## config.mk

```make
export PLATFORM = asap7
export DESIGN_NAME = mem_region_router
export DESIGN_NICKNAME = d
export VERILOG_FILES = /design/src/rtl/mem_region_router.sv
export SDC_FILE = /design/constraint.sdc
export NUM_CORES = 1
export LEC_CHECK = 0
export BUFFER_PORTS_ARGS = -buffer_cell BUFx4_ASAP7_75t_R
export CORE_ASPECT_RATIO = 0.9
export CORE_MARGIN = 1.5
export CORE_UTILIZATION = 49
export CORNER = WC
export CTS_CLUSTER_SIZE = 8
export DETAILED_ROUTE_END_ITERATION = 6
export GPL_TIMING_DRIVEN = 0
export PLACE_DENSITY = 0.92
export SETUP_SLACK_MARGIN = 20.0
export SYNTH_ARGS = -nofsm -noshare
export SYNTH_HDL_FRONTEND = slang
export SYNTH_SLANG_ARGS = --single-unit
```

## constraint.sdc

```tcl
# times in ps, capacitances in fF
create_clock -name clk -period 680 [get_ports clk]
set_clock_uncertainty 5 [all_clocks]
set_input_delay 34 -clock clk [delete_from_list [all_inputs] [get_ports clk]]
set_output_delay 34 -clock clk [all_outputs]
set_load 5 [all_outputs]
```

## src/rtl/mem_region_router.sv

```systemverilog
// Routes CPU data accesses to local data memory, one of N peripheral channels, or a bus error.
// Latency: dmem and unmapped accesses resolve combinationally; peripheral accesses take 1 + WAIT cycles + 1 DONE/ERR cycle.
// Backpressure: external_stall_to_cpu holds the CPU from request acceptance through the last WAIT cycle.
module mem_region_router #(
    parameter int ADDR_W      = 32,
    parameter int DMEM_LIMIT  = 10000,
    parameter int PERIPH_BASE = 10000,
    parameter int PERIPH_SIZE = 1000,
    parameter int N_PERIPH    = 4,
    parameter int TIMEOUT_CYC = 255,
    localparam int SEL_W      = (N_PERIPH > 1) ? $clog2(N_PERIPH) : 1,
    localparam int CNT_W      = (TIMEOUT_CYC > 0) ? $clog2(TIMEOUT_CYC + 1) : 1
) (
    input  logic                clk,
    input  logic                reset,
    input  logic [ADDR_W-1:0]   daddr,
    input  logic                req_valid,
    input  logic [3:0]          we_i,
    input  logic [N_PERIPH-1:0] done_periph,
    output logic [3:0]          we_o,
    output logic [N_PERIPH-1:0] en_periph,
    output logic                choose_drdata,
    output logic [SEL_W-1:0]    sel_periph,
    output logic                external_stall_to_cpu,
    output logic                bus_error
);

    typedef enum logic [1:0] {
        S_IDLE = 2'd0,
        S_WAIT = 2'd1,
        S_DONE = 2'd2,
        S_ERR  = 2'd3
    } state_t;

    state_t           state_q, state_nxt;
    logic [CNT_W-1:0] cnt_q, cnt_nxt;
    logic [SEL_W-1:0] k_q, k_nxt;

    logic [63:0]      addr64;
    logic             hit_dmem;
    logic             hit_periph;
    logic [SEL_W-1:0] hit_k;
    logic             done_sel;

    // Address decode: dmem below DMEM_LIMIT wins, otherwise find the peripheral window (lower bound inclusive, upper exclusive).
    always_comb begin
        addr64     = 64'(daddr);
        hit_dmem   = (addr64 < 64'(DMEM_LIMIT));
        hit_periph = 1'b0;
        hit_k      = '0;
        for (int i = 0; i < N_PERIPH; i++) begin
            if (!hit_dmem &&
                (addr64 >= (64'(PERIPH_BASE) + 64'(i) * 64'(PERIPH_SIZE))) &&
                (addr64 <  (64'(PERIPH_BASE) + 64'(i + 1) * 64'(PERIPH_SIZE)))) begin
                hit_periph = 1'b1;
                hit_k      = SEL_W'(i);
            end
        end
    end

    // Completion from the latched channel only; other channels' done lines are ignored.
    always_comb begin
        done_sel = 1'b0;
        for (int i = 0; i < N_PERIPH; i++) begin
            if (k_q == SEL_W'(i)) begin
                done_sel = done_periph[i];
            end
        end
    end

    // State, timeout counter and latched channel register.
    always_ff @(posedge clk) begin
        if (reset) begin
            state_q <= S_IDLE;
            cnt_q   <= '0;
            k_q     <= '0;
        end else begin
            state_q <= state_nxt;
            cnt_q   <= cnt_nxt;
            k_q     <= k_nxt;
        end
    end

    // Next-state and output decode; new requests are only accepted in IDLE and never while reset is held.
    always_comb begin
        state_nxt             = state_q;
        cnt_nxt               = cnt_q;
        k_nxt                 = k_q;
        we_o                  = 4'b0000;
        en_periph             = '0;
        choose_drdata         = 1'b1;
        external_stall_to_cpu = 1'b0;
        bus_error             = 1'b0;
        case (state_q)
            S_IDLE: begin
                if (req_valid && !reset) begin
                    if (hit_dmem) begin
                        we_o = we_i;
                    end else if (hit_periph) begin
                        external_stall_to_cpu = 1'b1;
                        k_nxt                 = hit_k;
                        cnt_nxt               = '0;
                        state_nxt             = S_WAIT;
                    end else begin
                        bus_error = 1'b1;
                    end
                end
            end
            S_WAIT: begin
                external_stall_to_cpu = 1'b1;
                for (int i = 0; i < N_PERIPH; i++) begin
                    en_periph[i] = (k_q == SEL_W'(i));
                end
                // Completion beats timeout when both land in the same cycle.
                if (done_sel) begin
                    state_nxt = S_DONE;
                end else if (cnt_q == CNT_W'(TIMEOUT_CYC)) begin
                    state_nxt = S_ERR;
                end else begin
                    cnt_nxt = cnt_q + CNT_W'(1);
                end
            end
            S_DONE: begin
                choose_drdata = 1'b0;
                state_nxt     = S_IDLE;
            end
            S_ERR: begin
                bus_error = 1'b1;
                state_nxt = S_IDLE;
            end
            default: begin
                state_nxt = S_IDLE;
            end
        endcase
    end

    // Read-mux index follows the last latched channel at all times.
    assign sel_periph = k_q;

endmodule

```

; ---- Word level (Yosys, flattened, before mapping)
; Index checks and enable logic that the tools add are counted.
[op_classes]
n_addsub = 1
n_reduce_logical = 18
n_mux = 36
n_eq_ne = 13
magnitude_cmp = 9
bitwise_logic = 1
[ops]
columns = op, n
row1 = 32-bit by 14-bit < comparator with 1-bit output (second input constant), 5
row2 = 32-bit by 14-bit >= comparator with 1-bit output (second input constant), 4
row3 = 8-bit 2-to-1 mux, 5
row4 = 1-bit 2-to-1 mux, 16
row5 = 4-bit 2-to-1 mux, 4
row6 = 8-bit one-hot mux with 2 select lines, 1
row7 = 2-bit 2-to-1 mux, 7
row8 = 2-bit != test (second input constant), 5
row9 = 1-bit logical AND, 9
row10 = 8-bit by 1-bit adder with 8-bit output (second input constant), 1
row11 = 2-bit equality test (second input constant), 4
row12 = 8-bit equality test (second input constant), 1
row13 = 4-bit AND reduction, 2
row14 = 2-bit one-hot mux with 3 select lines, 1
row15 = 6-bit AND reduction, 1
row16 = 2-bit by 1-bit equality test with 1-bit output (second input constant), 2
row17 = 2-bit zero test, 2
row18 = 1-bit one-hot mux with 2 select lines, 2
row19 = 3-bit != test (second input constant), 1
row20 = 1-bit zero test, 2
row21 = 2-bit nonzero test, 1
row22 = 2-bit OR reduction, 1
row23 = 1-bit NOT, 1
[word_totals]
word_cells = 81
out_inout_bits = 13
regBits = 12
input_bits = 43

; ---- Logic depth before layout (Yosys ltp)
; Gate-level depths: netlist of run 1.
[depth]
depth_word = 12
ltp_mapped = 9
depth_no_buf = 7

; ---- Worst setup path after synthesis of run 1
; No wires, ideal clock.
[synth_timing]
path_kind = register to register
startpoint = reg cnt_q[0]
endpoint = reg cnt_q[6]
path_stages_with_launch = 10
arrival_time_ps = 475.2
setup_slack_ps = 172.9
setup_ps = 26.9
synth_period_minus_slack_ps = 507.1
path_buffers = 2
required_time_ps = 648.1
cell_sequence = DFFHQNx1 > BUFx3 > OR5x1 > OR4x1 > OA211x2 > OR2x2 > OA21x2 > NAND2x1 > OA211x2 > BUFx6f
[synth_via]
elab_chain_cells = 4
word_cells_on_any_way = 7
cone_classes = add/sub: 1 / eq/ne: 2 / mux: 3 / reduce/logical: 1
[synth_rtl]
columns = item, line
row1 = "start, declared", 36  ; logic [CNT_W-1:0] cnt_q, cnt_nxt;
row2 = "start signal, assigned", 79  ; cnt_q <= cnt_nxt;
row3 = 8-bit by 1-bit adder with 8-bit output, 120  ; cnt_nxt = cnt_q + CNT_W'(1);
row4 = 8-bit 2-to-1 mux, 117  ; end else if (cnt_q == CNT_W'(TIMEOUT_CYC)) begin
row5 = 8-bit 2-to-1 mux, 115  ; if (done_sel) begin
row6 = 8-bit one-hot mux with 2 select lines, 94  ; case (state_q)
; Parallel ways exist; a longest one is shown, timed or not. The select of a mux whose other input is x is not followed.
; A chain may end at the register's enable or synchronous reset.

; ---- Worst setup path after layout of run 1
[layout_timing]
startpoint = reg cnt_q[1]
endpoint = reg cnt_q[6]
; Same word-level chain as after synthesis.

==> results of run 1 <==
==> worst min-delay path, cell delays in order <==
cell and delay (ps):
BUFx2 19, BUFx3 31, AOI21x1 15
==> cells in the final DEF, fill, tap and decap left out <==
cell,synthesis,routed
AND2x2,7,7
AND3x1,13,13
AND4x1,5,5
AND5x1,1,1
AND5x2,1,1
AO211x2,2,2
AO21x1,9,9
AO31x2,2,2
AO32x1,2,2
AOI21x1,10,10
AOI221x1,1,1
BUFx2,5,9
BUFx3,3,3
BUFx4,0,51
BUFx4f,0,1
BUFx6f,1,1
DFFHQNx1,12,12
INVx1,22,22
NAND2x1,7,7
NOR2x1,4,4
NOR2x2,2,2
OA211x2,8,8
OA21x2,8,8
OAI21x1,2,2
OAI22x1,1,1
OR2x2,3,3
OR3x1,8,8
OR4x1,6,6
OR5x1,3,3
==> stage by stage <==
stage	util, %	worst slack (ps)	instance area (um^2)
6_report	74.3	151	23.3
3_5_place_dp	73.0	154	22.8
3_3_place_gp	73.0	157	22.8
4_1_cts	74.3	152	23.3
5_1_grt	74.3	136	23.3
2_1_floorplan	-	173	16.5
==> state kept, by name, summed over array words and instances, names as in the netlist <==
signal      count
cnt_q           8
sel_periph      2
state_q         2
==> power breakdown <==
part | internal (uW) | switching (uW)
sequential | 16.4 | 0.00000358
combinational | 6.08 | 3.82
clock | 5.60 | 5.59
==> logic make-up after synthesis <==
logic type,share of synthesized area [%]
flops,21.2
compound gates,33.0
simple gates,35.4
buf+inv,10.5
==> cell type report <==
| cell class | count | share of cell area [%] |
|---|---|---|
| repair buffers | 52 | 22.7 |
| well taps | 38 | 4.76 |
| inverters | 22 | 4.14 |
| multi-input cells | 105 | 48.6 |
| clock buffers | 4 | 1.44 |
| plain buffers | 9 | 3.32 |
| flip-flops and latches | 12 | 15.0 |
==> layer usage <==
metal  part of all wire [%]  global-route usage (%)
M3                       46                    13.5
M7                        0                       0
M6                        0                       0
M2                       35                    11.1
M4                       13                    4.19
M5                      5.8                    3.13
==> cell usage after synthesis <==
master | n | share of area [%]
AND2x2 | 7 | 3.7
AND3x1 | 13 | 6.9
AND4x1 | 5 | 3.1
AND5x1 | 1 | 0.71
AND5x2 | 1 | 1.8
AO211x2 | 2 | 2.8
AO21x1 | 9 | 4.8
AO31x2 | 2 | 2.8
AO32x1 | 2 | 1.4
AOI21x1 | 10 | 7.1
AOI221x1 | 1 | 1.2
BUFx2 | 5 | 2.2
BUFx3 | 3 | 1.6
BUFx6f | 1 | 0.88
DFFHQNx1 | 12 | 21
INVx1 | 22 | 5.8
NAND2x1 | 7 | 3.7
NOR2x1 | 4 | 2.1
NOR2x2 | 2 | 1.8
OA211x2 | 8 | 5.6
OA21x2 | 8 | 4.9
OAI21x1 | 2 | 1.4
OAI22x1 | 1 | 0.88
OR2x2 | 3 | 1.6
OR3x1 | 8 | 4.2
OR4x1 | 6 | 3.7
OR5x1 | 3 | 2.1
==> worst max-delay path by stage <==
stage / start / to / slack (ps) / depth (start not counted)
3_5_place_dp: cnt_q[0] / cnt_q[6] / 154 / 9
3_3_place_gp: cnt_q[0] / cnt_q[6] / 157 / 9
6_report: cnt_q[1] / cnt_q[6] / 151 / 8
4_1_cts: cnt_q[0] / cnt_q[6] / 152 / 9
2_1_floorplan: cnt_q[0] / cnt_q[6] / 173 / 9
5_1_grt: cnt_q[0] / cnt_q[6] / 136 / 9
==> qor.yml, run 1 <==
drt:
  m2Wirelength_um: 137
  wl_m3_um: 181
  via_per_inst: 6.30
  drtIter0Drc: 20
  antenna_left: 0
  m4WireLength_um: 53
  drc: 0
  first_pass_iters: 2
  wl_um: 396
  num_vias: 1524
  routedWlPerCell_um: 1.64
grt:
  overflow: 0
  grt_pass1_vias: 1559
  grt_max_degree: 11
  grt_usage_pct: 6.49
  grt_first_pass_wirelength_um: 661
clock_network:
  clk_latency_ps: 61
  htree_levels: 1
  postCtsSetupBuffers: 0
  cts_resized: 0
  clock_path_buffers: 2
  clock_sinks: 12
  cts_tree: "built"
  cts-root-buf: "BUFx2"
  cts_buffers: 3
  path_clk_slew_ps: 36
  cts_hold_buf: 1
worst_hold_path:
  hp-class: "input pin to flop"
  min_from: "reset"
  min_to: "cnt_q[5]"
  hold_path_depth: 3
sta:
  setup_tns_ps: 0
  period_needed_ps: 529
  setup_viol: 0
  rsz0062_at_grt: "false"
  tightest_slew_ps: 80.4
  hold_ws_ps: 9.98
  maxSlewHeadroom_pct: 74.9
  hold_viol_final: 0
  finalCritPeriodShare_pct: 77.7
  clock.fmax_mhz: 1890
  drv_slew: 0
pwr:
  leakagePower_uw: 0.332
  vdd_drop_max_v: 0.000495
  power.density_nw_per_um2: 1630
  p_total_uw: 37.8
critical_path:
  cp_cell_sequence: "OR5x1, OR4x1, OA211x2, OR2x2, OA21x2, NAND2x1, OA211x2, BUFx6f"
  path_max_fanout: 6
  crit_family: "simple AND/OR/NAND/NOR gates"
  cpMostUsedCell: "OA211x2"
  critical-path-max-stage-delay_ps: 109
  cp-end-kind: "flop"
  crit_type: "flop to flop"
  cp_num_buf_inv: 1
  start_kind: "flop"
  cp_data_arrival_time_ps: 569
  rr_startpoint: "cnt_q[1]"
  critPathRequiredTime_ps: 720
  reg2reg_slack_ps: 151
  cp_slowest_cell: "DFFHQNx1"
  r2r.worst_path.cells: 8
  rr_endpoint: "cnt_q[6]"
die:
  pin_count: 56
  die_h_um: 8.51
  design.core.area_um2: 31.3
  initial_core_util_pct: 52.8
  die_w_um: 9.12
  row_count: 19
  die_area_um2: 77.6
finish:
  fill_cells: 151
  diodes: 0
  drive_above_1_share_pct: 48.0
  multi_input_area_um2: 11.3
  regArea_um2: 3.50
  final_nets: 248
  syn2layout_area_growth_pct: 40.7
  fin_cells: 242
synthesis:
  synth_area_per_cell_um2: 0.112
  ys_seq_area_share_pct: 21.2
  synth.distinct_cells: 27
  synth_area_um2: 16.5
  postSynthCellCount: 148
  ys_ff_latch: 12
  synthesis.nets: 191
  ys_warn_count: 1
run_status:
  status: "completed"
placed_design:
  finalWeightedCongestion: 0.531
  portBuffers: 51
  dp.cells: 237
  dp_hpwl_um: 350
flow_run:
  drv_cap: 0
(Power assumes the default switching activity.)
==> run 2: changes to the inputs <==
- clock period: 680 -> 520 ps (I/O delays scaled with it)
==> run 2 against run 1 <==
  * Hold slack got worse by 7.5 ps
  * Count of clock-buffer cells in the layout fell by 1
  * Clock power barely moved
  * Sequential share of layout area fell by 0.48 points
  * Flip-flop and latch count unchanged
  * Setup slack worse by 120 ps
==> qor.yml, run 2 (synthesis results as in run 1) <==
critical_path:
  cp_slowest_cell: "DFFHQNx1"
  rr_startpoint: "cnt_q[2]"
  critical-path-max-stage-delay_ps: 100
  r2r.worst_path.cells: 8
  crit_type: "flop to flop"
  crit_start: "cnt_q[2]"
  cp-end-kind: "flop"
  cp_cell_sequence: "OR5x1, OR4x1, OA211x2, OR2x2, OA21x2, NAND2x1, OA211x2, BUFx6f"
  critPathRequiredTime_ps: 564
  cp_data_arrival_time_ps: 530
  cpMostUsedCell: "OA211x2"
  start_kind: "flop"
  path_max_fanout: 4
pwr:
  leakagePower_uw: 0.352
  power.density_nw_per_um2: 1940
  vdd_drop_max_v: 0.000737
worst_hold_path:
  hp-class: "input pin to flop"
  min_from: "reset"
  hold_path_depth: 3
sta:
  drv_slew: 0
  setup_viol: 0
  finalCritPeriodShare_pct: 93.6
  tightest_slew_ps: 80.6
  clock.fmax_mhz: 2060
  finalWorstSetupSlack_ps: 33.5
  maxSlewHeadroom_pct: 74.8
  period_needed_ps: 486
  hold_viol_final: 0
  rsz0062_at_grt: "false"
  setup_tns_ps: 0
drt:
  first_pass_iters: 2
  via_per_inst: 6.47
  wl_um: 429
  drtIter0Drc: 19
  num_vias: 1624
  antenna_left: 0
  routedWlPerCell_um: 1.71
  drc: 0
finish:
  largest_reg_flops: 8
  fill_cells: 154
  final_nets: 258
  drive_above_1_share_pct: 50.7
  syn2layout_area_growth_pct: 45.2
  final_common_cell: "BUFx4"
  regMostFlops: "cnt_q"
  diodes: 0
  final_cell_mix: "BUFx4, INVx1, BUFx2"
placed_design:
  portBuffers: 51
  finalWeightedCongestion: 0.541
  dp_hpwl_um: 367
  post-place-ws_ps: -8.15
clock_network:
  cts_buffers: 3
  clock_sinks: 12
  clk_latency_ps: 61
  clock_path_buffers: 2
  cts-root-buf: "BUFx2"
  htree_levels: 1
  cts_tree: "built"
  path_clk_slew_ps: 33
grt:
  grt_max_degree: 11
  grt_first_pass_wirelength_um: 728
  overflow: 0
  grt_usage_pct: 7.09
  grt_pass1_vias: 1667
die:
  design.core.area_um2: 31.3
  die_area_um2: 77.6
  pin_count: 56
  initial_core_util_pct: 52.8
  row_count: 19
  die_w_um: 9.12
  die_h_um: 8.51
flow_run:
  drv_cap: 0
run_status:
  status: "completed"
run 2: cell types whose count changed in the layout (fill, tap and decap cells not counted), sizes merged:
cell,previous run,this run
BUF,65,74
run 2: final timing paths:
path / to / slack [ps]
max: cnt_q[6] / 34
min: cnt_q[2] / 3
max reg2reg: cnt_q[6] / 34
min reg2reg: cnt_q[5] / 111
run 2: metal layers:
| metal | routed length [um] | up-vias | global-route usage, % |
|---|---|---|---|
| M1 | - | 665 | - |
| M4 | 55 | 24 | 4.04 |
| M7 | 0 | - | 0 |
| M5 | 22 | 0 | 2.16 |
| M6 | 0 | 0 | 0 |
| M3 | 208 | 98 | 15.8 |
| M2 | 143 | 837 | 12.4 |
run 2: where the power goes:
group          internal [uW]  leakage [uW]  switching [uW]
clock network           4.62       0.00283            6.79
logic                   8.17         0.320            5.11
registers               21.4        0.0300      0.00000484
run 2: final cells by class:
| class | count | area (um^2) | share of cell area [%] |
|---|---|---|---|
| buffer | 9 | 0.831 | 3.46 |
| timing repair buffer | 62 | 6.04 | 25.1 |
| tap | 38 | 1.11 | 4.61 |
| inverter | 22 | 0.962 | 4.01 |
| clock buffer | 3 | 0.219 | 0.911 |
| sequential | 12 | 3.50 | 14.6 |
| multi-input combinational | 105 | 11.4 | 47.3 |
run 2: what timing repair did:
item                       in CTS  in global routing
pin swaps                       2                  2
hold endpoints to repair        5                  0
gates resized for setup         1                  1
setup buffers                   6                  4
setup endpoints to repair       2                  5
hold buffers                    1                  0
run 2: worst max-delay path: cells and delay by family, from the launching register on:
| kind | cells | cell delay (ps) |
|---|---|---|
| AND/OR/NAND/NOR | 4 | 207 |
| AO/OA/AOI/OAI | 3 | 138 |
| flip-flops | 1 | 100 |
| buffers and inverters | 1 | 23 |
run 2: through the flow:
| step | hold WS, ps | utilization [%] | power, uW | cell area (um^2) | cells |
|---|---|---|---|---|---|
| 2_1_floorplan | 46.6 | - | 27.8 | 16.5 | 148 |
| 3_3_place_gp | 49.5 | 73.0 | 35.2 | 22.8 | 237 |
| 3_5_place_dp | 50.4 | 73.0 | 35.5 | 22.8 | 237 |
| 4_1_cts | 3.21 | 75.5 | 46.1 | 23.6 | 247 |
| 5_1_grt | 0.501 | 76.7 | 47.8 | 24.0 | 251 |
| 6_report | 2.51 | 76.7 | 46.5 | 24.0 | 251 |
